$ cat config.mk
export PLATFORM = asap7
export DESIGN_NAME = key_press_gen
export DESIGN_NICKNAME = d
export VERILOG_FILES = /design/src/rtl/key_press_gen.sv
export SDC_FILE = /design/constraint.sdc
export NUM_CORES = 1
export LEC_CHECK = 0
export BUFFER_PORTS_ARGS = -buffer_cell BUFx2_ASAP7_75t_R
export CELL_PAD_IN_SITES_DETAIL_PLACEMENT = 0
export CELL_PAD_IN_SITES_GLOBAL_PLACEMENT = 1
export CORE_AREA = 1 1 7.4 12.3
export CORNER = BC
export CTS_CLUSTER_SIZE = 10
export DETAILED_ROUTE_END_ITERATION = 10
export DIE_AREA = 0 0 8.4 13.3
export HOLD_SLACK_MARGIN = 3.0
export PLACE_DENSITY_LB_ADDON = 0.05
export REMOVE_ABC_BUFFERS = 1
export SLEW_MARGIN = 20
export SYNTH_ARGS = -nofsm -noshare
export SYNTH_HDL_FRONTEND = slang
export SYNTH_SLANG_ARGS = --single-unit
$ cat constraint.sdc
# times in ps, capacitances in fF
create_clock -name clk -period 200 [get_ports clk]
set_input_delay 30 -clock clk [delete_from_list [all_inputs] [get_ports clk]]
set_output_delay 30 -clock clk [all_outputs]
set_load 1 [all_outputs]
$ cat src/rtl/key_press_gen.sv
// Push-button emulator: turns a key command into a timed active-low press
// followed by a fixed release gap, with done/err completion pulses.
module key_press_gen #(
    parameter int HOLD_W     = 16,
    parameter int GAP_CYCLES = 16
) (
    input  logic              clk,
    input  logic              reset,
    input  logic              cmd_valid,
    output logic              cmd_ready,
    input  logic [3:0]        cmd_code,
    input  logic [HOLD_W-1:0] cmd_hold,
    input  logic              abort,
    output logic [7:0]        key,
    output logic              busy,
    output logic              done,
    output logic              err
);

    // One counter serves both phases, so it must fit either the hold or the gap.
    localparam int CNT_W = (HOLD_W > 16) ? HOLD_W : 16;
    localparam logic [CNT_W-1:0] GAP_LOAD = CNT_W'(GAP_CYCLES - 1);

    typedef enum logic [1:0] {
        IDLE  = 2'd0,
        PRESS = 2'd1,
        GAP   = 2'd2
    } state_t;

    state_t           state;
    logic [CNT_W-1:0] cnt;
    logic [CNT_W-1:0] hold_load;
    logic [7:0]       press_key;

    // Counter holds "cycles remaining minus one"; a zero hold still gives one cycle.
    always_comb begin
        hold_load = '0;
        if (cmd_hold != '0)
            hold_load = CNT_W'(cmd_hold) - CNT_W'(1);
    end

    always_comb begin
        press_key = '1;
        case (cmd_code)
            4'd14:   press_key = 8'hFE;
            4'd13:   press_key = 8'hFD;
            4'd12:   press_key = 8'hFB;
            4'd11:   press_key = 8'hF7;
            4'd10:   press_key = 8'hEF;
            4'd9:    press_key = 8'hDF;
            4'd8:    press_key = 8'hBF;
            4'd7:    press_key = 8'h7F;
            default: press_key = 8'hFF;
        endcase
    end

    always_ff @(posedge clk or negedge reset) begin
        if (!reset) begin
            state <= IDLE;
            key   <= '1;
            done  <= 1'b0;
            err   <= 1'b0;
            cnt   <= '0;
        end else begin
            done <= 1'b0;
            err  <= 1'b0;
            case (state)
                IDLE: begin
                    if (cmd_valid) begin
                        if (cmd_code == 4'hF) begin
                            done <= 1'b1;
                        end else if (cmd_code < 4'd7) begin
                            err <= 1'b1;
                        end else begin
                            key   <= press_key;
                            cnt   <= hold_load;
                            state <= PRESS;
                        end
                    end
                end
                PRESS: begin
                    if (abort) begin
                        key   <= '1;
                        cnt   <= '0;
                        state <= IDLE;
                    end else if (cnt == '0) begin
                        key   <= '1;
                        cnt   <= GAP_LOAD;
                        state <= GAP;
                    end else begin
                        cnt <= cnt - CNT_W'(1);
                    end
                end
                GAP: begin
                    if (abort) begin
                        key   <= '1;
                        cnt   <= '0;
                        state <= IDLE;
                    end else if (cnt == '0) begin
                        done  <= 1'b1;
                        state <= IDLE;
                    end else begin
                        cnt <= cnt - CNT_W'(1);
                    end
                end
                default: begin
                    key   <= '1;
                    cnt   <= '0;
                    state <= IDLE;
                end
            endcase
        end
    end

    assign cmd_ready = (state == IDLE);
    assign busy      = (state != IDLE);

endmodule
# [Yosys cells after proc, flatten, opt, wreduce, memory -nomap -nowiden]
# Memory sizes are Yosys's and may differ from the RTL's.
# Index checks and enable logic that the tools add are counted.
[classes] n_addsub=2 n_lt_le_gt_ge=1 n_eq_ne=10 mux=33 n_reduce_logical=7
[op_table] cell="2-to-1 mux 16 bit" count=8
[op_table] cell="2-to-1 mux 8 bit" count=6
[op_table] cell="case mux 16 bit (3 select lines)" count=1
[op_table] cell="subtractor 16 x 1 -> 16 bit (second input constant)" count=2
[op_table] cell="case mux 8 bit (3 select lines)" count=1
[op_table] cell="logical NOT 16 bit" count=1
[op_table] cell="nonzero test 16 bit" count=1
[op_table] cell="2-to-1 mux 2 bit" count=7
[op_table] cell="AND reduction 5 bit" count=2
[op_table] cell="!= test 3 bit (second input constant)" count=3
[op_table] cell="2-to-1 mux 1 bit" count=8
[op_table] cell="!= test 2 bit (second input constant)" count=4
[op_table] cell="case mux 2 bit (3 select lines)" count=1
[op_table] cell="== test 4 bit (second input constant)" count=1
[op_table] cell="less-than comparator 4 x 3 -> 1 bit (second input constant)" count=1
[op_table] cell="AND reduction 4 bit" count=1
[op_table] cell="== test 2 x 1 -> 1 bit (second input constant)" count=1
[op_table] cell="== test 2 bit (second input constant)" count=1
[op_table] cell="logical NOT 2 bit" count=1
[op_table] cell="case mux 1 bit (2 select lines)" count=1
[op_table] cell="nonzero test 2 bit" count=1
[totals] reg_bits=28 rom_bits=128 inputBits=24 out_inout_bits=12 wordCells=59 memories=1
[mem_list] name="(name not given)" depth=16 width=8 read_ports=1 rd_clocked_by_memory_dff=0 wr=0 line_no="44" rtl="case (cmd_code)"

# [Longest topological paths before layout]
[logic_depth] depth_word=6 mapped_depth=8 depth_no_buf=6

# [Worst setup path before layout]
# Ideal clock, no wire load.
[synth_path] kind="register -> register" startpoint="register cnt[0]" endpoint="register cnt[9]" setup_time_ps=5.4 arrival_time_ps=203.2 required_ps=194.6 path_slack_ps=-8.6 stages_incl_launch_ff=8 n_path_buf=1 period_less_slack_ps=208.6 cell_sequence="DFFASRHQNx1 -> AND3x1 -> AND4x2 -> OA21x2 -> BUFx3 -> AO21x1 -> AOI21x1 -> AO21x1"
[synth_via] elab_chain_cells=4 word_cells_on_any_way=9 cone_classes="add/sub (1); eq/ne (1); mux (5); reduce/logical (2)"
[synth_lines] element="start, declared" line_no="31" rtl="logic [CNT_W-1:0] cnt;"
[synth_lines] element="start signal, assigned" line_no="76" rtl="cnt <= hold_load;"
[synth_lines] element="start signal, assigned" line_no="91" rtl="cnt <= cnt - CNT_W'(1);"
[synth_lines] element="start signal, assigned" line_no="103" rtl="cnt <= cnt - CNT_W'(1);"
[synth_lines] element="subtractor 16 x 1 -> 16 bit or logical NOT 16 bit (tied branches)"
[synth_lines] element="2-to-1 mux 16 bit (on tied branches)" line_no="99, 86"
[synth_lines] element="2-to-1 mux 16 bit (on tied branches)" line_no="95, 82"
[synth_lines] element="case mux 16 bit (3 select lines)" line_no="67" rtl="case (state)"
# Several ways; a longest one is shown, not always the timed one. The select of a mux whose other input is x is not followed.
# A chain may end at the register's enable or synchronous reset.

# [Final worst setup path]
[layout_path] startpoint="register cnt[6]" endpoint="register key[4]"
[layout_via] elab_chain_cells=3
[layout_lines] element="logical NOT 16 bit" line_no="86" rtl="end else if (cnt == '0) begin"
[layout_lines] element="!= test 3 bit (no line)"
[layout_lines] element="AND reduction 5 bit (no line)"
[layout_lines] element="end signal, assigned" line_no="75" rtl="key <= press_key;"
[layout_lines] element="end, declared" line_no="14" rtl="output logic [7:0] key,"
# No other way between the ends.

==> metrics.md <==
| Metric | Value |
|---|---|
| Kind of critical path | `reg2reg` |
| Async set or reset register ratio after synthesis | `1.00` |
| Cells along the critical path | `AND5x1 > AND4x2 > OA21x2 > AND2x2 > AND4x1 > AOI21x1` |
| Final Max Tran Viols | `0` |
| PnR worst setup slack | `between 3 and 4 ps` |
| Max IR drop VDD | `0.00590 V` |
| Via-to-Cell Ratio | `just under 6` |
| Worst path max stage delay | `47 ps` |
| Synth top area share | `0.375` |
| Cell Rows | `41` |
| Main synth FF type | `DFFASRHQNx1` |
| Crit path from | `cnt[6]$_DFFE_PN0P_` |
| IO buf count | `35` |
| CP Buf/Inv Count | `0` |
| CP required | `roughly 240 ps` |
| Synthesized flop and latch total | `28` |
| Total grt overflow | `0` |
| First-pass GRT wire length | `~1000 um` |
| Sequential share of the synthesized area | `0.375` |
| Final #Nets | `~340` |
| Top cells by area, synth | `DFFASRHQNx1, XNOR2x2, AOI21x1` |
| Mapped cell area | `28.3 um^2` |
| Setup crit end kind | `flop` |
| Die height | `13.3 um` |
| Slew at the pin closest to its max-slew limit | `approximately 100 ps` |
| Total negative slack | `0 ps` |
| Total number of vias | `between 2000 and 2500` |
| Worst setup slack after placement | `-3.86 ps` |
| CTS Buf Count | `3` |
| 1st-iter DRT viols | `40` |
| Die W | `about 8.4 um` |
| CTS root buf | `BUFx4` |
| Count of final hold-check violations | `0` |
| Clock Sinks | `28` |
| Reg2Reg Depth | `6` |
| Synth cell types | `36` |
| Final Cycle Share | `0.982` |
| Worst skew pair latency | `~42 ps` |
| Power per cell area | `between 20000 and 30000 mW/mm^2` |
| Max Cap Viol | `0` |
| Die Area | `about 110 um^2` |
| Clk slew on worst S/H paths | `approximately 23 ps` |
| Tightest Hold Check Type | `in2reg` |
| Area Overhead vs Synth | `38.8%` |
| Routability-driven placement congestion ratio | `roughly 0.55` |
| RSZ-0062 raised after global routing | `true` |
| CP arrival | `~230 ps` |
| Status | `completed` |
| CP Capture Point | `key[4]$_DFFE_PN1P_` |
| CP max FO | `8` |
| Top delay family on crit path | `simple AND/OR/NAND/NOR gates` |
| Vias in the first global route | `about 2300` |
| Initial core utilization | `0.402` |
| CTS max path bufs | `2` |
| TritonRoute pass-1 iters | `2` |
| All-Layer GR Usage | `0.0735` |
| Final Setup Violations | `0` |
| Reg-to-reg setup timing slack | `4 ps` |
| Most frequent cells after synthesis | `DFFASRHQNx1, INVx1, AO21x1` |
| Share of cells above drive strength 1 | `0.415` |
| Fmax achieved | `slightly above 5 GHz` |
| Core area | `approximately 71 um^2` |
| CTS tree | `built` |
| Num ports | `36` |
| Final min period | `196 ps` |
| Max-slew headroom | `0.680` |
| WL/cell | `around 1.6 um` |
| Leakage Power | `~22 nW` |
| Post-DRT Antenna Nets | `0` |
| Worst reg2reg path endpoint | `key[4]$_DFFE_PN1P_` |
| Yosys warnings | `1` |
| Mean Syn Cell Area | `between 0.1 and 0.15 um^2` |
| Worst Clk Skew | `2.73 ps` |
| Worst r2r src | `cnt[6]$_DFFE_PN0P_` |
| Crit start category | `flop` |
| Slowest-stage cell, CP | `DFFASRHQNx1` |
| Hpwl dp | `496 um` |
| Post-synth top area cell | `DFFASRHQNx1` |
| CP Depth | `6` |
| Drt drc | `0` |
| WL final | `633 um` |
| Top-count cell post-synth | `DFFASRHQNx1` |
| Htree depth | `1` |
| ANT cells | `0` |
| Largest net degree at the start of global routing | `29` |
| Post-Syn Instances | `207` |
==> worst reg2reg max path: cells and delay by family, from the launching register on <==
family          cells  stage delay, ps
flops               1              47
compound gates      2              29
simple gates        4             117
==> metrics by stage <==
stage                     power, mW  utilization  hold slack [ps]  std cells  cell area, um^2
after floorplan               0.705            -             4.21        225             28.7
after global placement        0.936        0.537             39.3        386             37.9
after detailed placement      0.938        0.537             39.5        386             37.9
after CTS                      1.06        0.550             4.91        395             38.8
after global routing           1.12        0.557             5.61        400             39.3
final                          1.08        0.557             5.39        400             39.3
==> how the worst min path moves through the flow <==
stage                        from                 end  cells past startpoint
4_1_cts               cmd_code[3]       err$_DFF_PN0_                      3
3_5_place_dp   key[5]$_DFFE_PN1P_  key[5]$_DFFE_PN1P_                      1
2_1_floorplan               reset  key[0]$_DFFE_PN1P_                      0
3_3_place_gp   key[5]$_DFFE_PN1P_  key[5]$_DFFE_PN1P_                      1
6_report              cmd_code[3]       err$_DFF_PN0_                      3
5_1_grt               cmd_code[3]       err$_DFF_PN0_                      3
==> power breakdown <==
group | switching, mW | internal (mW) | leakage, nW
clock | 0.0669 | 0.0392 | 0.277
sequential | 0.0426 | 0.284 | 3.26
combinational | 0.308 | 0.335 | 18.7
total | 0.417 | 0.658 | 22.2
==> registers in the layout (all words and copies together) (netlist names) <==
name	cells
done	1
state	2
key	8
err	1
cnt	16
==> cell families after synthesis <==
group | after synthesis | share of synthesized area
xor gates and xnor gates | 12 | 0.0685
DFF | 28 | 0.375
AOI/OAI and AO/OA | 73 | 0.289
other | 1 | 0.00154
buffers and inverters | 36 | 0.0695
and+or+nand+nor | 57 | 0.197
==> layout by cell type (no fill, tap or decap), drive strengths merged <==
cell type  instances
AO21              18
AO221              1
OAI21             14
OR2                6
AOI22              1
AND2               3
OAI22              1
XNOR2             12
NOR2               2
BUF               92
OA21               6
AO32               7
AND3              10
AND5               2
TIEHI             28
OR5                1
NAND3              1
AND4              12
AO22              11
DFFASRHQN         28
NAND2              7
AOI21             14
INV               28
OR3                7
OR4                6
==> layer usage <==
layer	vias to the layer above	routed length [um]	global-route usage
M5	0	18	0.0224
M2	1283	202	0.132
M1	940	-	-
M6	0	0	0
M4	19	43	0.0183
M7	-	0	0
M3	93	369	0.179
==> layout make-up <==
type	count	area [um^2]
multi-input combinational	142	15.9
clock inverter	1	0.0729
fill	450	31.2
timing repair buffer	89	7.64
clock buffer	3	0.306
inverter	27	1.20
tap	82	2.39
sequential	28	10.6
tie	28	1.22
==> repair_timing <==
action	4_1_cts	5_1_grt
setup endpoints to repair	3	19
gates cloned	0	2
pin swaps	0	9
endpoints found under the hold margin	2	0
setup buffers	3	4
resized for setup	2	4
hold buffers	2	0
Power figures use the tool's default switching activity.
